This run uses the IHP SG13G2 PDK with a modified .lib file. The gates' delay, capacitance and power values were changed, so the results differ from those of the original IHP SG13G2. The other PDK files (.lef, .gds, wire RC) are unchanged.

File: src/rtl/seq_rca_addsub_pkg.sv
// ============================================================================
// seq_rca_addsub_pkg : op encodings and FSM states for seq_rca_addsub
// Revision: 1.0
// ============================================================================
`default_nettype none

package seq_rca_addsub_pkg;

  localparam logic OP_ADD = 1'b0;
  localparam logic OP_SUB = 1'b1;

  typedef enum logic [1:0] {
    S_IDLE = 2'd0,
    S_RUN  = 2'd1,
    S_DONE = 2'd2
  } state_e;

endpackage

`default_nettype wire

File: src/rtl/seq_rca_addsub_rca_slice.sv
// ============================================================================
// rca_slice : CHUNK-bit ripple-carry adder built from full-adder cells
// Revision: 1.0
// ============================================================================
`default_nettype none

module fa (
  input  logic a,
  input  logic b,
  input  logic ci,
  output logic s,
  output logic co
);

  assign s  = a ^ b ^ ci;
  assign co = (a & b) | (ci & (a ^ b));

endmodule

module rca_slice #(
  parameter int CHUNK = 8
) (
  input  logic [CHUNK-1:0] a,
  input  logic [CHUNK-1:0] b,
  input  logic             cin,
  output logic [CHUNK-1:0] s,
  output logic             co,
  output logic             c_msb_in
);

  logic [CHUNK:0] w_c;

  assign w_c[0] = cin;

  for (genvar i = 0; i < CHUNK; i++) begin : g_bit
    fa u_fa (
      .a  (a[i]),
      .b  (b[i]),
      .ci (w_c[i]),
      .s  (s[i]),
      .co (w_c[i+1])
    );
  end

  assign co       = w_c[CHUNK];
  // Carry into the top bit, paired with co to detect signed overflow.
  assign c_msb_in = w_c[CHUNK-1];

endmodule

`default_nettype wire

File: src/rtl/seq_rca_addsub.sv
// ============================================================================
// seq_rca_addsub : multi-cycle ripple-carry adder/subtractor, CHUNK bits/clock
// Revision: 1.0
// ============================================================================
`default_nettype none

module seq_rca_addsub
  import seq_rca_addsub_pkg::*;
#(
  parameter int WIDTH = 32,
  parameter int CHUNK = 8
) (
  input  logic             clk,
  input  logic             reset_n,
  input  logic             start,
  input  logic             op_sub,
  input  logic [WIDTH-1:0] a,
  input  logic [WIDTH-1:0] b,
  input  logic             cin,
  output logic             busy,
  output logic             done,
  output logic [WIDTH-1:0] y,
  output logic             co,
  output logic             ovf
);

  localparam int NCHUNK = WIDTH / CHUNK;
  localparam int CNT_W  = (NCHUNK > 1) ? $clog2(NCHUNK) : 1;

  state_e             state_q, state_d;
  logic [WIDTH-1:0]   a_q, a_d, b_q, b_d, res_q, res_d;
  logic               carry_q, carry_d;
  logic [CNT_W-1:0]   k_q, k_d;
  logic [WIDTH-1:0]   y_q, y_d;
  logic               co_q, co_d, ovf_q, ovf_d;
  logic               accept;

  logic [CHUNK-1:0]   w_sum;
  logic               w_sco, w_smsb;
  logic [WIDTH-1:0]   w_res_shift;

  rca_slice #(.CHUNK(CHUNK)) u_slice (
    .a        (a_q[CHUNK-1:0]),
    .b        (b_q[CHUNK-1:0]),
    .cin      (carry_q),
    .s        (w_sum),
    .co       (w_sco),
    .c_msb_in (w_smsb)
  );

  // New slice enters at the top so the LSB slice ends up at the bottom.
  if (NCHUNK == 1) begin : g_single
    assign w_res_shift = w_sum;
  end else begin : g_multi
    assign w_res_shift = {w_sum, res_q[WIDTH-1:CHUNK]};
  end

  always_comb begin
    state_d = state_q;
    a_d     = a_q;
    b_d     = b_q;
    res_d   = res_q;
    carry_d = carry_q;
    k_d     = k_q;
    y_d     = y_q;
    co_d    = co_q;
    ovf_d   = ovf_q;
    accept  = 1'b0;

    unique case (state_q)
      S_IDLE: accept = start;
      S_RUN: begin
        a_d     = a_q >> CHUNK;
        b_d     = b_q >> CHUNK;
        res_d   = w_res_shift;
        carry_d = w_sco;
        k_d     = k_q + CNT_W'(1);
        if (k_q == CNT_W'(NCHUNK - 1)) begin
          state_d = S_DONE;
          y_d     = w_res_shift;
          co_d    = w_sco;
          ovf_d   = w_smsb ^ w_sco;
        end
      end
      S_DONE: begin
        accept = start;
        if (!start) state_d = S_IDLE;
      end
      default: state_d = S_IDLE;
    endcase

    if (accept) begin
      state_d = S_RUN;
      a_d     = a;
      k_d     = '0;
      if (op_sub == OP_SUB) begin
        b_d     = ~b;
        carry_d = 1'b1;
      end else begin
        b_d     = b;
        carry_d = cin;
      end
    end
  end

  always_ff @(posedge clk or negedge reset_n) begin
    if (!reset_n) begin
      state_q <= S_IDLE;
      a_q     <= '0;
      b_q     <= '0;
      res_q   <= '0;
      carry_q <= 1'b0;
      k_q     <= '0;
      y_q     <= '0;
      co_q    <= 1'b0;
      ovf_q   <= 1'b0;
    end else begin
      state_q <= state_d;
      a_q     <= a_d;
      b_q     <= b_d;
      res_q   <= res_d;
      carry_q <= carry_d;
      k_q     <= k_d;
      y_q     <= y_d;
      co_q    <= co_d;
      ovf_q   <= ovf_d;
    end
  end

  assign busy = (state_q == S_RUN);
  assign done = (state_q == S_DONE);
  assign y    = y_q;
  assign co   = co_q;
  assign ovf  = ovf_q;

endmodule

`default_nettype wire

File: config.mk
export PLATFORM = ihp-sg13g2
export DESIGN_NAME = seq_rca_addsub
export DESIGN_NICKNAME = d
export VERILOG_FILES = /design/src/rtl/seq_rca_addsub_pkg.sv /design/src/rtl/seq_rca_addsub_rca_slice.sv /design/src/rtl/seq_rca_addsub.sv
export SDC_FILE = /design/constraint.sdc
export NUM_CORES = 1
export LEC_CHECK = 0
export ABC_CLOCK_PERIOD_IN_PS = 1400
export BUFFER_PORTS_ARGS = -buffer_cell sg13g2_buf_1
export CORE_UTILIZATION = 40
export CTS_BUF_LIST = sg13g2_buf_4 sg13g2_buf_8
export CTS_CLUSTER_DIAMETER = 150
export DETAILED_ROUTE_END_ITERATION = 16
export LIB_FILES = /design/modified/sg13g2_stdcell_typ_1p20V_25C.lib
export PLACE_DENSITY = 0.67
export SYNTH_ARGS = -nofsm -noshare
export SYNTH_HDL_FRONTEND = slang
export SYNTH_SLANG_ARGS = --single-unit
File: constraint.sdc
create_clock -name clk -period 1.4 [get_ports clk]
set_input_delay 0.21 -clock clk [delete_from_list [all_inputs] [get_ports clk]]
set_output_delay 0.21 -clock clk [all_outputs]
set_load 0.01 [all_outputs]
File: ihp-sg13g2_excerpts/config.mk
# Excerpt of ihp-sg13g2/config.mk
# A value set with ?= is a default, which the design's own settings replace.
export DONT_USE_CELLS += \
sg13g2_lgcp_1 \
sg13g2_sighold \
sg13g2_slgcp_1 \
sg13g2_dfrbp_2
export IO_PLACER_V ?= Metal2
export IO_PLACER_H ?= Metal3
export MIN_ROUTING_LAYER    ?= Metal2
export MAX_ROUTING_LAYER    ?= Metal5
File: ihp-sg13g2_excerpts/tech.lef
# Excerpt of ihp-sg13g2/lef/sg13g2_tech.lef
LAYER Metal2
  TYPE ROUTING ;
  DIRECTION VERTICAL ;
  PITCH 0.48 ;
  WIDTH 0.20 ;
END Metal2
LAYER Metal3
  TYPE ROUTING ;
  DIRECTION HORIZONTAL ;
  PITCH 0.42 ;
  WIDTH 0.20 ;
END Metal3
LAYER Metal4
  TYPE ROUTING ;
  DIRECTION VERTICAL ;
  PITCH 0.48 ;
  WIDTH 0.20 ;
END Metal4
LAYER Metal5
  TYPE ROUTING ;
  DIRECTION HORIZONTAL ;
  PITCH 0.42 ;
  WIDTH 0.20 ;
END Metal5
# Excerpt of ihp-sg13g2/lef/sg13g2_stdcell.lef
SITE CoreSite
  CLASS CORE ;
  SIZE 0.48 BY 3.78 ;
END CoreSite
File: ihp-sg13g2_excerpts/setRC.tcl
# Excerpt of ihp-sg13g2/setRC.tcl
# kohm/um and pF/um, for estimates until the routed wires are extracted.
set_layer_rc -layer Metal2 -resistance 2.53519E-03 -capacitance 1.69121E-04
set_layer_rc -layer Metal3 -resistance 1.54329E-03 -capacitance 1.82832E-04
set_layer_rc -layer Metal4 -resistance 6.31424E-04 -capacitance 1.66454E-04
set_layer_rc -layer Metal5 -resistance 6.84051E-04 -capacitance 8.57431E-05
set_wire_rc -signal -resistance 2.07259E-03 -capacitance 1.73072E-04
set_wire_rc -clock -resistance 2.48603E-03 -capacitance 1.44812E-04
File: ihp-sg13g2_excerpts/modified/cells.lib
/* modified .lib: these are not the original PDK's values */
/* Excerpt of the modified library that the flow read. Cells: for some kinds of gate, the type with
   the most instances after synthesis of the first run. Some cells of the worst setup path after
   synthesis of the first run are included. Some of that path's arcs have their delay table, with
   only the index points near the path's slews and loads. Of an arc's conditions, only those that
   set its delay on the path are kept. Further tables are examples, with their first few index
   points only. Everything else is left out. */
/* /design/modified/sg13g2_stdcell_typ_1p20V_25C.lib (modified) */
library (sg13g2_stdcell_typ_1p20V_25C) {
  delay_model : table_lookup;
  capacitive_load_unit (1,pf);
  leakage_power_unit : "1pW";
  time_unit : "1ns";
  voltage_unit : "1V";
  nom_voltage : 1.2;
  power_lut_template (POWER_7x7ds1) {
    variable_1 : input_transition_time;
    variable_2 : total_output_net_capacitance;
  }
  lu_table_template (TIMING_DELAY_7x7ds1) {
    variable_1 : input_net_transition;
    variable_2 : total_output_net_capacitance;
  }
  power_lut_template (passive_POWER_7x1ds1) {
    variable_1 : input_transition_time;
  }
  cell (sg13g2_a221oi_1) {
    area : 14.5152;
    pin (Y) {
      direction : "output";
      function : "!((A1*A2)+(B1*B2)+C1)";
      max_capacitance : 0.3;
      timing () {
        related_pin : "A1";
        timing_sense : negative_unate;
        timing_type : combinational;
        when : "(A2 * B1 * !B2 * !C1)";
        cell_rise (TIMING_DELAY_7x7ds1) {
          index_1 ("0.0186, 0.0966");
          index_2 ("0.001, 0.0234");
          values ( \
            "0.118537, 0.341159", \
            "0.150002, 0.374958" \
          );
        }
      }
    }
    pin (A1) {
      direction : "input";
      capacitance : 0.00329287;
    }
    pin (A2) {
      direction : "input";
      capacitance : 0.00333274;
    }
    pin (B1) {
      direction : "input";
      capacitance : 0.00324623;
    }
    pin (B2) {
      direction : "input";
      capacitance : 0.00335285;
    }
    pin (C1) {
      direction : "input";
      capacitance : 0.00317005;
    }
  }
  cell (sg13g2_a22oi_1) {
    area : 10.8486;
    cell_leakage_power : 224.961;
    pin (Y) {
      direction : "output";
      function : "!((A1*A2)+(B1*B2))";
      max_capacitance : 0.3;
    }
    pin (A1) {
      direction : "input";
      capacitance : 0.00344501;
    }
    pin (A2) {
      direction : "input";
      capacitance : 0.00343622;
    }
    pin (B1) {
      direction : "input";
      capacitance : 0.00337204;
    }
    pin (B2) {
      direction : "input";
      capacitance : 0.00334708;
    }
  }
  cell (sg13g2_and2_1) {
    area : 9.072;
    cell_leakage_power : 353.658;
    pin (X) {
      direction : "output";
      function : "(A*B)";
      max_capacitance : 0.3;
      timing () {
        related_pin : "A";
        timing_sense : positive_unate;
        timing_type : combinational;
        cell_rise (TIMING_DELAY_7x7ds1) {
          index_1 ("0.0186, 0.0966, 0.174");
          index_2 ("0.001, 0.0234, 0.039");
          values ( \
            "0.0861867, 0.175607, 0.232421", \
            "0.128033, 0.218719, 0.275434", \
            "0.155494, 0.247254, 0.304262" \
          );
        }
      }
    }
    pin (A) {
      direction : "input";
      capacitance : 0.0019832;
    }
    pin (B) {
      direction : "input";
      capacitance : 0.00197817;
    }
  }
  cell (sg13g2_buf_1) {
    area : 7.2576;
    cell_leakage_power : 148.928;
    pin (X) {
      direction : "output";
      function : "A";
      max_capacitance : 0.3;
    }
    pin (A) {
      direction : "input";
      capacitance : 0.00187861;
    }
  }
  cell (sg13g2_buf_2) {
    area : 9.072;
    pin (X) {
      direction : "output";
      function : "A";
      max_capacitance : 0.6;
      timing () {
        related_pin : "A";
        timing_sense : positive_unate;
        timing_type : combinational;
        cell_rise (TIMING_DELAY_7x7ds1) {
          index_1 ("0.0186, 0.0966, 0.174");
          index_2 ("0.001, 0.0468, 0.078");
          values ( \
            "0.0958768, 0.215805, 0.290644", \
            "0.159899, 0.281676, 0.356432", \
            "0.201323, 0.325634, 0.400504" \
          );
        }
      }
    }
    pin (A) {
      direction : "input";
      capacitance : 0.00217399;
    }
  }
  cell (sg13g2_dfrbpq_1) {
    area : 48.9888;
    cell_leakage_power : 1276.29;
    pin (Q) {
      direction : "output";
      function : "IQ";
      max_capacitance : 0.3;
      timing () {
        related_pin : "CLK";
        timing_sense : non_unate;
        timing_type : rising_edge;
        cell_fall (TIMING_DELAY_7x7ds1) {
          index_1 ("0.0186, 0.0966");
          index_2 ("0.001, 0.0234");
          values ( \
            "0.185142, 0.250942", \
            "0.230273, 0.296224" \
          );
        }
      }
    }
    pin (CLK) {
      direction : "input";
      capacitance : 0.00229883;
      internal_power () {
        rise_power (passive_POWER_7x1ds1) {
          index_1 ("0.0186, 0.0966");
          values ( \
            "0.0145818, 0.0140719" \
          );
        }
      }
    }
    pin (D) {
      direction : "input";
      capacitance : 0.00117828;
    }
    pin (RESET_B) {
      direction : "input";
      capacitance : 0.00422193;
    }
    ff (IQ,IQN) {
      clear : "RESET_B'";
      clocked_on : "CLK";
      next_state : "D";
    }
  }
  cell (sg13g2_inv_1) {
    area : 5.4432;
    cell_leakage_power : 99.5451;
    pin (Y) {
      direction : "output";
      function : "!(A)";
      max_capacitance : 0.3;
      timing () {
        related_pin : "A";
        timing_sense : negative_unate;
        timing_type : combinational;
        cell_rise (TIMING_DELAY_7x7ds1) {
          index_1 ("0.0186, 0.0966, 0.174");
          index_2 ("0.001, 0.0234, 0.039");
          values ( \
            "0.0261172, 0.107819, 0.162734", \
            "0.0505884, 0.161771, 0.218874", \
            "0.0628133, 0.204508, 0.268271" \
          );
        }
      }
    }
    pin (A) {
      direction : "input";
      capacitance : 0.00321154;
    }
  }
  cell (sg13g2_mux2_1) {
    area : 18.144;
    cell_leakage_power : 411.386;
    pin (X) {
      direction : "output";
      function : "(!S*A0)+(S*A1)";
      max_capacitance : 0.3;
      timing () {
        related_pin : "A0";
        timing_sense : positive_unate;
        timing_type : combinational;
        cell_rise (TIMING_DELAY_7x7ds1) {
          index_1 ("0.0186, 0.0966, 0.174");
          index_2 ("0.001, 0.0234");
          values ( \
            "0.0839835, 0.159055", \
            "0.121735, 0.19716", \
            "0.147425, 0.2238" \
          );
        }
      }
      internal_power () {
        related_pin : "S";
        rise_power (POWER_7x7ds1) {
          index_1 ("0.0186, 0.0966");
          index_2 ("0.001, 0.0234, 0.039");
          values ( \
            "0.00753372, 0.00784962, 0.00787244", \
            "0.00745791, 0.00775779, 0.00780626" \
          );
        }
      }
    }
    pin (A0) {
      direction : "input";
      capacitance : 0.00239127;
    }
    pin (A1) {
      direction : "input";
      capacitance : 0.00248076;
    }
    pin (S) {
      direction : "input";
      capacitance : 0.00434327;
    }
  }
  cell (sg13g2_nand2_1) {
    area : 7.2576;
    cell_leakage_power : 107.244;
    pin (Y) {
      direction : "output";
      function : "!(A*B)";
      max_capacitance : 0.3;
      internal_power () {
        related_pin : "B";
        rise_power (POWER_7x7ds1) {
          index_1 ("0.0186, 0.0966");
          index_2 ("0.001, 0.0234, 0.039");
          values ( \
            "0.00151534, 0.00162995, 0.00161078", \
            "0.00139683, 0.0015242, 0.00152824" \
          );
        }
      }
    }
    pin (A) {
      direction : "input";
      capacitance : 0.00213559;
    }
    pin (B) {
      direction : "input";
      capacitance : 0.00220381;
    }
  }
  cell (sg13g2_nand2b_1) {
    area : 9.072;
    pin (Y) {
      direction : "output";
      function : "!(!A_N*B)";
      max_capacitance : 0.3;
      timing () {
        related_pin : "A_N";
        timing_sense : positive_unate;
        timing_type : combinational;
        cell_rise (TIMING_DELAY_7x7ds1) {
          index_1 ("0.0186, 0.0966");
          index_2 ("0.001, 0.0234, 0.039");
          values ( \
            "0.0479227, 0.108158, 0.148197", \
            "0.0786058, 0.139366, 0.179578" \
          );
        }
      }
    }
    pin (A_N) {
      direction : "input";
      capacitance : 0.00165921;
    }
    pin (B) {
      direction : "input";
      capacitance : 0.00223877;
    }
  }
  cell (sg13g2_nor2_1) {
    area : 7.2576;
    cell_leakage_power : 140.141;
    pin (Y) {
      direction : "output";
      function : "!(A+B)";
      max_capacitance : 0.3;
      timing () {
        related_pin : "A";
        timing_sense : negative_unate;
        timing_type : combinational;
        cell_rise (TIMING_DELAY_7x7ds1) {
          index_1 ("0.0186, 0.0966");
          index_2 ("0.001, 0.0234, 0.039");
          values ( \
            "0.0453037, 0.18675, 0.283712", \
            "0.0708594, 0.220363, 0.317651" \
          );
        }
      }
    }
    pin (A) {
      direction : "input";
      capacitance : 0.00261498;
    }
    pin (B) {
      direction : "input";
      capacitance : 0.00251039;
    }
  }
  cell (sg13g2_o21ai_1) {
    area : 9.072;
    cell_leakage_power : 168.431;
    pin (Y) {
      direction : "output";
      function : "!((A1+A2)*B1)";
      max_capacitance : 0.3;
      timing () {
        related_pin : "A1";
        timing_sense : negative_unate;
        timing_type : combinational;
        cell_rise (TIMING_DELAY_7x7ds1) {
          index_1 ("0.0186, 0.0966");
          index_2 ("0.001, 0.0234");
          values ( \
            "0.0601573, 0.201264", \
            "0.0858135, 0.230429" \
          );
        }
      }
    }
    pin (A1) {
      direction : "input";
      capacitance : 0.00246123;
    }
    pin (A2) {
      direction : "input";
      capacitance : 0.00243864;
    }
    pin (B1) {
      direction : "input";
      capacitance : 0.00234303;
    }
  }
  cell (sg13g2_or3_2) {
    area : 14.5152;
    pin (X) {
      direction : "output";
      function : "(A+B+C)";
      max_capacitance : 0.6;
      timing () {
        related_pin : "B";
        timing_sense : positive_unate;
        timing_type : combinational;
        cell_rise (TIMING_DELAY_7x7ds1) {
          index_1 ("0.0186, 0.0966, 0.174");
          index_2 ("0.001, 0.0468, 0.078");
          values ( \
            "0.101, 0.203377, 0.265007", \
            "0.160912, 0.264543, 0.326205", \
            "0.202669, 0.309547, 0.371077" \
          );
        }
      }
    }
    pin (A) {
      direction : "input";
      capacitance : 0.00201684;
    }
    pin (B) {
      direction : "input";
      capacitance : 0.0019668;
    }
    pin (C) {
      direction : "input";
      capacitance : 0.00186943;
    }
  }
  cell (sg13g2_or4_2) {
    area : 16.3296;
    cell_leakage_power : 346.973;
    pin (X) {
      direction : "output";
      function : "(A+B+C+D)";
      max_capacitance : 0.6;
    }
    pin (A) {
      direction : "input";
      capacitance : 0.00200298;
    }
    pin (B) {
      direction : "input";
      capacitance : 0.0019462;
    }
    pin (C) {
      direction : "input";
      capacitance : 0.00192153;
    }
    pin (D) {
      direction : "input";
      capacitance : 0.00185489;
    }
  }
  cell (sg13g2_xor2_1) {
    area : 14.5152;
    cell_leakage_power : 367.786;
    pin (X) {
      direction : "output";
      function : "(A^B)";
      max_capacitance : 0.3;
      timing () {
        related_pin : "A";
        timing_sense : non_unate;
        timing_type : combinational;
        cell_rise (TIMING_DELAY_7x7ds1) {
          index_1 ("0.0186, 0.0966");
          index_2 ("0.001, 0.0234");
          values ( \
            "0.0546154, 0.17732", \
            "0.0812258, 0.208103" \
          );
        }
      }
    }
    pin (A) {
      direction : "input";
      capacitance : 0.00471112;
    }
    pin (B) {
      direction : "input";
      capacitance : 0.0042112;
    }
  }
}
The following results are with the modified .lib, not the original.
Yosys cells after proc, flatten, opt, wreduce, memory -nomap -nowiden --
Index checks and enable logic that the tools add are counted.
Storage, ports and cells: bits in registers 135, bits of input ports 69, output and inout bits 36, word-level logic and storage cells 78
Operators by class: $add $sub $neg 1, equality and inequality tests 6, multiplexer cells 15, bitwise gates (word level) 42, reductions and logical operators 5
Operators with widths (number):
- $mux 32 | 5
- $not 32->32 | 1
- $xor 1x1->1 | 17
- $and 1x1->1 | 16
- $mux 2 | 5
- $or 1x1->1 | 8
- $pmux 2 s3 | 1
- $eq 2x2->1 const B | 2
- $mux 1 | 4
- $ne 3x1->1 const B | 1
- $ne 3x2->1 const B | 1
- $reduce_and 3->1 | 1
- $add 2x1->2 const B | 1
- $eq 2x1->1 const B | 1
- $logic_not 2->1 | 1
- $ne 2x2->1 const B | 1
- $reduce_and 2->1 | 1
- $reduce_bool 2->1 | 1
- $reduce_or 2->1 | 1

Longest topological paths before layout --
Gate-level depths: netlist of the first run.
depth after elaboration 19, gate-level depth with buffers 10

By module --
A second synthesis of the first run with hierarchy kept.
Unflattened totals: cell total of the unflattened synthesis 457, area, all modules 10775.5 um^2
Modules (own cells, without submodules):
- seq_rca_addsub | instances 1, cells each 417, area an instance 10354.6 um^2, sequential area each 6221.6 um^2
- fa | instances 8, cells each 5, area an instance 52.6 um^2, sequential area each 0.0 um^2

Worst setup path after synthesis of the first run --
OpenSTA, ideal clock, no wires.
kind flip-flop to flip-flop, start point register a_q[5], end point register ovf_q (netlist: ovf), library setup time 0.155 ns, arrival time 1.371 ns, required time 1.245 ns, slack -0.126 ns, cell stages (with the launch flop) 9, cells stage by stage dfrbpq_1 > buf_2 > or2_1 > a221oi_1 > buf_8 > nand2b_1 > buf_2 > or3_2 > nand4_1
On the way: longest elaborated chain between the ends 8, elaborated cells on any way between the ends 9, classes of those cells 9 x bitwise
Ends and longest elaborated chain:
- from (decl) | line seq_rca_addsub.sv:31 | logic [WIDTH-1:0] a_q, a_d, b_q, b_d, res_q, res_d;
- from (signal assigned) | line seq_rca_addsub.sv:109 | a_q <= '0;
- from (signal assigned) | line seq_rca_addsub.sv:119 | a_q <= a_d;
- $xor 1x1->1 | line seq_rca_addsub_rca_slice.sv:16 | assign co = (a & b) | (ci & (a ^ b));
- $and 1x1->1 | line seq_rca_addsub_rca_slice.sv:16
- $or 1x1->1 (*) | line seq_rca_addsub_rca_slice.sv:16
- $and 1x1->1 (*) | line seq_rca_addsub_rca_slice.sv:16
- $or 1x1->1 (*) | line seq_rca_addsub_rca_slice.sv:16
- $and 1x1->1 | line seq_rca_addsub_rca_slice.sv:16
- $or 1x1->1 | line seq_rca_addsub_rca_slice.sv:16
- $xor 1x1->1 (*) | line seq_rca_addsub.sv:82 | ovf_d = w_smsb ^ w_sco;
- to (signal assigned) | line seq_rca_addsub.sv:126 | ovf_q <= ovf_d;
- to (decl) | line seq_rca_addsub.sv:35 | logic co_q, co_d, ovf_q, ovf_d;
Every way passes the cells marked *; elsewhere a longest branch is shown, timed or not. A chain may end at the register's enable or synchronous reset.

Final worst setup path of the first run --
start point register state_q[1], end point register ovf_q (netlist: ovf)
On the way: longest elaborated chain between the ends 2
Ends and longest elaborated chain:
- from (decl) | line seq_rca_addsub.sv:30 | state_e state_q, state_d;
- from (signal assigned) | line seq_rca_addsub.sv:118 | state_q <= state_d;
- $eq 2x1->1 | line seq_rca_addsub.sv:70 | unique case (state_q)
- $reduce_and 2->1 (no source line)
No other way between the ends.

Cells and area after synthesis of the first run, for the excerpt's cell types --
Instances and area:
- dfrbpq_1 | number 127, total area 6221.6 um^2
- nand2_1 | number 94, total area 682.2 um^2
- mux2_1 | number 59, total area 1070.5 um^2
- a22oi_1 | number 58, total area 629.2 um^2
- xor2_1 | number 32, total area 464.5 um^2
- buf_1 | number 27, total area 196.0 um^2
- o21ai_1 | number 26, total area 235.9 um^2
- nor2_1 | number 23, total area 166.9 um^2
- inv_1 | number 20, total area 108.9 um^2
- buf_2 | number 14, total area 127.0 um^2
- nand2b_1 | number 7, total area 63.5 um^2
- a221oi_1 | number 4, total area 58.1 um^2
- and2_1 | number 4, total area 36.3 um^2
- or4_2 | number 2, total area 32.7 um^2
- or3_2 | number 2, total area 29.0 um^2
- other types (19) | number 73, total area 896.3 um^2
- all cells | number 572, total area 11018.5 um^2

Worst setup path after synthesis of the first run, arc by arc --
OpenSTA, ideal clock, no wires.
Launch: kind flip-flop to flip-flop, launch clock arrival 0.0000 ns
Arcs:
- dfrbpq_1 | arc CLK -> Q, edge in and out rise -> fall, input slew 0.0000 ns, fanout 1, load capacitance 0.0021 pF, cell delay 0.1777 ns, arrival at the output 0.1777 ns
- buf_2 | arc A -> X, edge in and out fall -> fall, input slew 0.0213 ns, fanout 6, load capacitance 0.0185 pF, cell delay 0.1467 ns, arrival at the output 0.3244 ns
- or2_1 | arc A -> X, edge in and out fall -> fall, input slew 0.0703 ns, fanout 2, load capacitance 0.0066 pF, cell delay 0.1813 ns, arrival at the output 0.5058 ns
- a221oi_1 | arc A1 -> Y, edge in and out fall -> rise, input slew 0.0554 ns, fanout 1, load capacitance 0.0072 pF, cell delay 0.1956 ns, arrival at the output 0.7013 ns
- buf_8 | arc A -> X, edge in and out rise -> rise, input slew 0.1785 ns, fanout 7, load capacitance 0.0152 pF, cell delay 0.2140 ns, arrival at the output 0.9153 ns
- nand2b_1 | arc A_N -> Y, edge in and out rise -> rise, input slew 0.0496 ns, fanout 1, load capacitance 0.0022 pF, cell delay 0.0634 ns, arrival at the output 0.9787 ns
- buf_2 | arc A -> X, edge in and out rise -> rise, input slew 0.0290 ns, fanout 8, load capacitance 0.0194 pF, cell delay 0.1528 ns, arrival at the output 1.1315 ns
- or3_2 | arc B -> X, edge in and out rise -> rise, input slew 0.0874 ns, fanout 1, load capacitance 0.0023 pF, cell delay 0.1568 ns, arrival at the output 1.2884 ns
- nand4_1 | arc C -> Y, edge in and out rise -> fall, input slew 0.0449 ns, fanout 1, load capacitance 0.0012 pF, cell delay 0.0822 ns, arrival at the output 1.3706 ns
At the end point: arrival time 1.3706 ns, required time 1.2446 ns, slack -0.1260 ns

The following results are with the modified .lib, not the original.
==> results.ini, run 1 <==
[worst_setup_path]
r2r_cells = 8
max_stage_delay_ps = 260
crit_path_max_fanout = 5
critical_path_class = reg2reg
rrSetupSlack_ps = -80
critPathLaunchType = register
crit_chain = nand2b_2 -> inv_8 -> nand3_1 -> inv_2 -> buf_1 -> nand2_1 -> or3_2 -> nand4_1
r2r_start = state_q[1]
crit_required_ps = 1790
worst_path_max_delay_cell = or3_2
r2r_end = ovf
crit_path_end_kind = register
critPathArrivalTime_ps = 1870

[layout]
syn2layout_area_growth_pct = 37.7
n_fill_cell = 1374
utilization_pct = 56.4
diodes = 0
final_common_cell = buf_1
drive_above_1_share_pct = 15.4
fin_nets = 954
final_cell_mix = buf_1 (187), dfrbpq_1 (121), nand2_1 (94), buf_8 (68), mux2_1 (59)

[synthesis]
synth_top_area_share_pct = 56.5
synth_ff_type = dfrbpq_1
synthTopCellsByArea = dfrbpq_1 (56%), mux2_1 (9.7%), nand2_1 (6.2%), a22oi_1 (5.7%), xor2_1 (4.2%)
mappedNetlistArea_um2 = 11000
avgSynthCellArea_um2 = 19.3
synth_cell_type_count = 34
synthCells = 572
synth-seq-cells = 127
yosysWarnings = 1
ys_seq_area_share_pct = 56.5
synth_area_leader_cell = dfrbpq_1
syn_nets = 641

[global_route]
antenna_found_initial = 0
grt_usage_pct = 7.97
gr-total-overflow = 0
grt_pass1_vias = 5421
grt_max_degree = 17
grt_pass1_wl_mm = 37.1

[worst_hold_path]
hold_depth = 4
min_to = b_q[0]
hold_start = b[0]
hold_class = in2reg

[timing]
max-slew-margin-rel_pct = 84.9
fin_crit_ps = 1480
setup_slack_ps = -76.9
hold_viol_final = 0
max_freq_mhz = 677
setup_violations = 14
drv_fanout = 1
drv_slew = 0
grt_setup_unrepaired = yes
worstMarginPinSlew_ps = 379
clock_skew_ps = 12.2
finalCritPeriodShare_pct = 105

[cts]
clock-sinks = 127
h-tree-depth = 5
clockBufferDepth = 3
cts_tree = done
cts-buffers-inserted = 49
root_buffer = buf_8
cts.clk_slew.worst_paths_ps = 40
clkLatencyLatePin_ps = 540

[status]
status = finished with violations
violations = fanout limit, setup timing

[detailed_routing]
wl_mm = 24.1
ant_nets = 0
avgViaCountPerCell = 5.97
first_pass_iters = 5
drtIter0Drc = 313
vias = 5274
drc = 0
wire_per_inst_um = 27.2

[job]
drv_cap = 0

[floorplan]
core_area_um2 = 26900
ios = 105
dieArea_um2 = 40400
die_x_um = 201
nWellTaps = 0
initial_core_util_pct = 40.9
die_h_um = 201
num_rows = 43

[place]
place_ws_ps = -156
gp_congestion = 0.548
hpwl_mm = 17.0
portBuffers = 104

[power_and_ir_drop]
leakagePower_nw = 1390
power_density_nw_per_um2 = 1260
ir_worst_vdd_mv = 52.4

==> state kept, by name, summed over array words and instances (netlist names) <==
signal and flops:
co 1, k_q 2, state_q 2, b_q 32, res_q 24, carry_q 1
a_q 32, ovf 1, y 32
==> stage by stage <==
| stage | setup TNS [ps] | total power, W | instances | hold WS, ps | area (µm²) |
|---|---|---|---|---|---|
| 2_1_floorplan | -432 | 0.0133 | 572 | 292 | 11200 |
| 5_1_grt | -2650 | 0.0200 | 884 | 4.42 | 15200 |
| 4_1_cts | -480 | 0.0187 | 878 | 1.60 | 14800 |
| 6_report | -269 | 0.0191 | 884 | 8.57 | 15200 |
| 3_3_place_gp | -5880 | 0.0143 | 767 | 303 | 12400 |
| 3_5_place_dp | -10130 | 0.0145 | 767 | 307 | 12400 |
==> repair_timing <==
item / CTS / global route
setup buffers: 6 / 5
hold buffers: 56 / 1
hold endpoints to repair: 56 / 1
setup endpoints to repair: 85 / 115
pin swaps: 5 / 9
gates resized for setup: 39 / 48
==> Yosys cell counts, types with 10 or more instances <==
library cell and count:
a21oi_1 11, a22oi_1 58, buf_1 27, buf_2 14
dfrbpq_1 127, inv_1 20, mux2_1 59, nand2_1 94
nand3_1 10, nor2_1 23, o21ai_1 26, xnor2_1 15
xor2_1 32
==> layer usage <==
layer	GRT usage (%)	wire [µm]	vias up
Metal5	0	2	-
Metal4	0.0442	866	2
Metal3	12.1	10200	132
Metal2	20.7	12900	2436
Metal1	-	-	2704
==> cell type report <==
cell class | count | area, µm² | area share [%]
inverters | 21 | 129 | 0.849
repair buffers | 311 | 3430 | 22.6
multi-input cells | 375 | 4220 | 27.8
flip-flops and latches | 127 | 6230 | 41.1
clock buffers | 50 | 1170 | 7.71
==> cell families (layout without fill, tap and decap cells) <==
family	count (synthesis)	after routing	synth area share [%]
and+or+nand+nor	166	166	12.4
muxes	59	59	9.72
xor gates and xnor gates	47	47	6.19
buffers and inverters	70	382	5.45
DFF	127	127	56.5
AOI/OAI and AO/OA	103	103	9.76
==> critical path: cells and delay by family, from the launching register on <==
kind / cells / cell delay, ps
flip-flops: 1 / 230
AND/OR/NAND/NOR: 5 / 730
buffers and inverters: 3 / 380
==> where the power goes <==
group	internal, W	switching (W)	total, W
combinational	0.00280	0.00242	0.00522
clock	0.00257	0.00106	0.00363
sequential	0.00959	0.000636	0.0102
total	0.0150	0.00411	0.0191
==> how the worst max path moves through the flow <==
stage                          start     to  slack, ps
final                     state_q[1]    ovf        -80
after global routing         carry_q    ovf       -150
after CTS                 state_q[1]   busy        -90
after detailed placement     reset_n   y[5]       -160
after global placement       reset_n   y[5]       -130
after floorplan               b_q[0]  y[31]        -60
Note: power is estimated with default switching activity, not from simulation.
==> inputs of run 2 (changes only) <==
ABC_AREA = 1   (was default)
PLACE_DENSITY = 0.68   (was 0.67)
The following results are with the modified .lib, not the original.
==> results.ini, run 2 <==
[cts]
cts-buffers-inserted = 49  ; unchanged
cts_tree = done
root_buffer = buf_8
clkLatencyLatePin_ps = 550  ; about the same
cts.clk_slew.worst_paths_ps = 40  ; about the same
clockBufferDepth = 3  ; unchanged
clock-sinks = 127  ; unchanged
h-tree-depth = 5  ; unchanged

[synthesis]
synth_comb_area_leader = simple AND/OR/NAND/NOR gates
post_synth_xor_area_fraction_pct = 1.78  ; -4.4 points
ys_seq_area_share_pct = 58.8  ; +2.3 points
yosysWarnings = 1  ; unchanged
synthCells = 635  ; +11%
synth_commonest_cells = nand2_1 (183), dfrbpq_1 (127), o21ai_1 (122)
synthSimpleGateAreaFrac_pct = 17.9  ; +5.5 points
syn_nets = 704  ; +9.8%
synthTopCellsByArea = dfrbpq_1 (59%), nand2_1 (13%), o21ai_1 (10%), a21oi_1 (3.3%), nand3b_1 (2.2%)
synth_area_leader_cell = dfrbpq_1
synth_ff_type = dfrbpq_1
yosys.cell_count.top_type = nand2_1
synth_cell_type_count = 23  ; -32%
synth_top_area_share_pct = 58.8  ; +2.3 points
avgSynthCellArea_um2 = 16.7  ; -13%
synth_compound_area_share_pct = 15.0  ; +5.3 points
synth_mux_area_share_pct = 0  ; -9.7 points
synth-seq-cells = 127  ; unchanged
mappedNetlistArea_um2 = 10600  ; -4.0%

[layout]
diodes = 0  ; unchanged
final_cells = 925  ; +4.6%
regArea_um2 = 6230  ; about the same
syn2layout_area_growth_pct = 39.6
multi_input_area_um2 = 3760  ; -11%
final_cell_mix = nand2_1 (164), buf_1 (159), o21ai_1 (122), dfrbpq_1 (122), buf_8 (76)
drive_above_1_share_pct = 16.1  ; +0.72 points
fin_nets = 995  ; +4.3%
final_common_cell = nand2_1
n_fill_cell = 1345  ; -2.1%

[status]
status = finished with violations
violations = fanout limit, setup timing

[worst_setup_path]
r2r_cells = 9  ; +1
r2r_start = state_q[0]
crit_required_ps = 1190  ; -600 ps
crit_path_max_fanout = 3  ; -2
r2r_end = y[13]
critPathArrivalTime_ps = 1250  ; -620 ps
critPathLaunchType = register
critical_path_class = reg2out
rrSetupSlack_ps = -30  ; +50 ps
crit_path_end_kind = output pin

[place]
gp_congestion = 0.540  ; -1.3%
place_ws_ps = -108  ; +47.6 ps
place_inst = 806  ; +5.1%
hpwl_mm = 16.1  ; -5.6%
portBuffers = 104  ; unchanged

[timing]
setup_slack_ps = -62.7  ; +14.2 ps
hold_viol_final = 0  ; unchanged
tns_ps = -197  ; +72.4 ps
drv_fanout = 1  ; unchanged
max-slew-margin-rel_pct = 84.8  ; -0.11 points
drv_slew = 0  ; unchanged
finalCritPeriodShare_pct = 104  ; -1.0 points
fin_crit_ps = 1460  ; -14.2 ps
max_freq_mhz = 684  ; +0.97%
setup_violations = 16  ; +2
worstMarginPinSlew_ps = 381  ; +2.74 ps
clock_skew_ps = 16.3  ; +4.14 ps
grt_setup_unrepaired = yes
hold_ws_ps = 8.98  ; +0.406 ps

[detailed_routing]
ant_nets = 0  ; unchanged
vias = 5085  ; -3.6%
drc = 0  ; unchanged
wl_mm = 22.6  ; -6.1%
wire_per_inst_um = 24.4  ; -10%
first_pass_iters = 4  ; -1
avgViaCountPerCell = 5.50  ; -7.9%
drtIter0Drc = 276  ; -12%

[floorplan]
die_h_um = 198  ; -1.7%
ios = 105  ; unchanged
num_rows = 42  ; -2.3%
core_area_um2 = 25800  ; -4.3%
nWellTaps = 0  ; unchanged
die_x_um = 198  ; -1.7%
initial_core_util_pct = 41.1  ; +0.15 points
dieArea_um2 = 39100  ; -3.3%

[global_route]
grt_pass1_vias = 5319  ; -1.9%
grt_use_metal2_pct = 19.0  ; -1.7 points
use_metal4_pct = 0.0340  ; -0.010 points
grt_max_degree = 17  ; unchanged
grt_pass1_wl_mm = 34.8  ; -6.1%
grt-busiest-layer = Metal2
grtUsagemetal3_pct = 12.3  ; +0.20 points
grt_usage_pct = 7.65  ; -0.32 points
gr-total-overflow = 0  ; unchanged
antenna_found_initial = 0  ; unchanged

[power_and_ir_drop]
power_density_nw_per_um2 = 1240  ; -1.2%
leakagePower_nw = 1290  ; -7.0%
ir_worst_vdd_mv = 19.3  ; -63%

[worst_hold_path]
min_to = b_q[6]
hold_class = in2reg
hold_start = b[6]
hold_depth = 3  ; -1

[job]
drv_cap = 0  ; unchanged

==> run 2: through the flow <==
step / instance area, µm² / power, W / utilization (%)
finish: 14800 / 0.0183 / 57.3
global placement: 11800 / 0.0134 / 45.7
global route: 14800 / 0.0193 / 57.3
floorplan: 10600 / 0.0122 / -
CTS: 14100 / 0.0175 / 54.6
detailed placement: 11800 / 0.0135 / 45.7
==> run 2: cells by family (layout without fill, tap and decap cells) <==
| kind of cell | Yosys count | in the layout |
|---|---|---|
| AND/OR/NAND/NOR | 239 | 239 |
| buffers and inverters | 85 | 375 |
| flip-flops | 127 | 127 |
| AO/OA/AOI/OAI | 171 | 171 |
| XOR/XNOR | 13 | 13 |
==> run 2: power by group <==
| part | switching, W | internal [W] |
|---|---|---|
| sequential | 0.000503 | 0.00958 |
| clock | 0.00107 | 0.00257 |
| combinational | 0.00231 | 0.00231 |
==> run 2: final cells by class <==
| class | instances | area share [%] |
|---|---|---|
| Clock buffer | 50 | 7.92 |
| Multi-Input combinational cell | 423 | 25.4 |
| Sequential cell | 127 | 42.2 |
| Inverter | 46 | 2.03 |
| Timing Repair Buffer | 279 | 22.4 |
==> run 2: timing repair <==
| item | in CTS | in global routing |
|---|---|---|
| setup buffers | 4 | 10 |
| endpoints found under the setup margin | 16 | 112 |
| hold buffers | 56 | 1 |
| hold endpoints to repair | 56 | 1 |
| pin swaps | 1 | 4 |
| gates resized for setup | 33 | 80 |
==> run 2: worst max-delay path by stage <==
stage / start / endpoint
floorplan: state_q[0] / y[10]
global placement: reset_n / y[22]
detailed placement: reset_n / y[13]
CTS: state_q[0] / busy
global route: state_q[0] / busy
finish: state_q[0] / busy
==> run 2: worst max-delay path: stages, from the launching register on <==
cell      delay (ps)
dfrbpq_2         250
inv_4             40
nor2_2           110
buf_8            190
buf_8            130
==> run 2: layer usage <==
metal   up-vias  wire (µm)
Metal2     2249      12500
Metal5        -          0
Metal4        0        429
Metal1     2774          -
Metal3       62       9640
==> inputs of run 3 (changes only) <==
CTS_CLUSTER_SIZE = 4   (was default)
REMOVE_ABC_BUFFERS = 1   (was default)
The following results are with the modified .lib, not the original.
==> results.ini, run 3 (same netlist as run 2, synthesis figures left out) <==
[layout]
diodes = 0  ; unchanged
drive_above_1_share_pct = 16.7  ; +0.56 points
n_fill_cell = 1307  ; -2.8%
syn2layout_area_growth_pct = 44.2
fin_nets = 1018  ; +2.3%
final_common_cell = nand2_1
stdcell_area_um2 = 15300  ; +3.3%
final_cell_mix = nand2_1 (168), buf_1 (158), dfrbpq_1 (125), o21ai_1 (122), buf_8 (75)

[place]
hpwl_mm = 15.7  ; -2.1%
place_area_um2 = 11900  ; +1.1%
place_ws_ps = -99.3  ; +8.73 ps
portBuffers = 104  ; unchanged
gp_congestion = 0.501  ; -7.2%

[timing]
setup_violations = 14  ; -2
finalCritPeriodShare_pct = 113  ; +8.4 points
max_freq_mhz = 633  ; -7.5%
hold_viol_final = 0  ; unchanged
worstMarginPinSlew_ps = 388  ; +6.64 ps
setup_slack_ps = -181  ; -118 ps
drv_slew = 0  ; unchanged
grt_setup_unrepaired = yes
max-slew-margin-rel_pct = 84.5  ; -0.26 points
fin_crit_ps = 1580  ; +118 ps
hold_ws_ps = 25.1  ; +16.1 ps
drv_fanout = 1  ; unchanged
tns_ps = -383  ; -186 ps
clock_skew_ps = 10.0  ; -6.25 ps

[floorplan]
die_x_um = 198  ; unchanged
num_rows = 42  ; unchanged
ios = 105  ; unchanged
core_area_um2 = 25800  ; unchanged
nWellTaps = 0  ; unchanged
die_h_um = 198  ; unchanged
dieArea_um2 = 39100  ; unchanged
initial_core_util_pct = 41.1  ; unchanged

[global_route]
grt_usage_pct = 7.40  ; -0.25 points
grt_pass1_vias = 5240  ; -1.5%
grt_pass1_wl_mm = 33.7  ; -3.4%
grt_max_degree = 17  ; unchanged
antenna_found_initial = 0  ; unchanged
gr-total-overflow = 0  ; unchanged

[cts]
clkLatencyLatePin_ps = 540  ; about the same
cts_tree = done
cts-buffers-inserted = 49  ; unchanged
clock-sinks = 127  ; unchanged
clockBufferDepth = 3  ; unchanged
cts.clk_slew.worst_paths_ps = 40  ; about the same
root_buffer = buf_8
h-tree-depth = 5  ; unchanged

[worst_setup_path]
critical_path_class = reg2out
crit_path_max_fanout = 3  ; unchanged
critPathLaunchType = register
crit_end = busy
r2r_start = state_q[0]
critPathArrivalTime_ps = 1370  ; +120 ps
crit_path_end_kind = output pin
r2r_end = res_q[17]
r2r_cells = 8  ; -1
crit_required_ps = 1190  ; about the same
crit_path_start = state_q[0]
rrSetupSlack_ps = -20  ; about the same

[detailed_routing]
first_pass_iters = 4  ; unchanged
wl_mm = 22.1  ; -2.4%
ant_nets = 0  ; unchanged
drc = 0  ; unchanged
drtIter0Drc = 196  ; -29%
vias = 5086  ; +0.020%
avgViaCountPerCell = 5.36  ; -2.4%
wire_per_inst_um = 23.3  ; -4.8%

[power_and_ir_drop]
leakagePower_nw = 1260  ; -2.6%
ir_worst_vdd_mv = 52.6  ; +170%
power_density_nw_per_um2 = 1240  ; -0.49%
power_w = 0.0189  ; +2.8%

[job]
drv_cap = 0  ; unchanged

[status]
violations = fanout limit, setup timing
status = finished with violations

[worst_hold_path]
hold_class = in2reg

-- run 3: cell types whose count changed in the layout (fill, tap and decap cells not counted), moves of 2 or more --
cell / before / now
dfrbpq_2: 5 / 2
buf_2: 27 / 37
dfrbpq_1: 122 / 125
dlygate4sd3_1: 57 / 63
nor2_2: 4 / 2
buf_16: 7 / 15
nand2_2: 20 / 16
nand2_1: 164 / 168
nor2_1: 4 / 6
inv_2: 1 / 3
-- run 3: final cells by class --
cell class              instances  area (µm²)  area share (%)
repair buffers                302        3850            25.2
multi-input cells             423        3730            24.5
inverters                      46         285            1.87
clock buffers                  50        1170            7.67
flip-flops and latches        127        6230            40.8
-- run 3: through the flow --
| step | instances | util (%) |
|---|---|---|
| finish | 948 | 59.3 |
| global route | 948 | 59.3 |
| CTS | 939 | 55.3 |
| detailed placement | 822 | 46.2 |
| global placement | 822 | 46.2 |
| floorplan | 596 | - |
-- run 3: timing repair --
action                                 CTS  global route
resized for setup                       20           103
setup buffers                            4            11
setup endpoints to repair               24           106
endpoints found under the hold margin   63             0
pin swaps                                1             3
hold buffers                            63             0
-- run 3: critical path, cell delays in order, from the launching register on --
cell and delay [ps]:
dfrbpq_1 230, inv_2 50, nor2_2 120, buf_8 190, buf_16 130, buf_8 120
-- run 3: metal layers --
| metal | global-route usage [%] | up-vias | routed length [µm] |
|---|---|---|---|
| Metal3 | 11.5 | 56 | 9230 |
| Metal1 | - | 2820 | - |
| Metal4 | 0 | 0 | 301 |
| Metal5 | 0 | - | 0 |
| Metal2 | 18.9 | 2210 | 12500 |
-- run 3: how the worst min path moves through the flow --
stage | startpoint | to | slack [ps] | cells after the start
6_report | b[18] | b_q[18] | 30 | 4
5_1_grt | cin | carry_q | 30 | 5
4_1_cts | b[18] | b_q[18] | 10 | 4
3_5_place_dp | y[9] | y[9] | 300 | 2
3_3_place_gp | res_q[29] | res_q[21] | 300 | 2
2_1_floorplan | b_q[16] | b_q[16] | 290 | 2
-- run 3: power by group --
part / switching (W) / internal [W]
Combinational: 0.00235 / 0.00285
Clock: 0.00106 / 0.00257
Sequential: 0.000469 / 0.00957
Total: 0.00387 / 0.0150
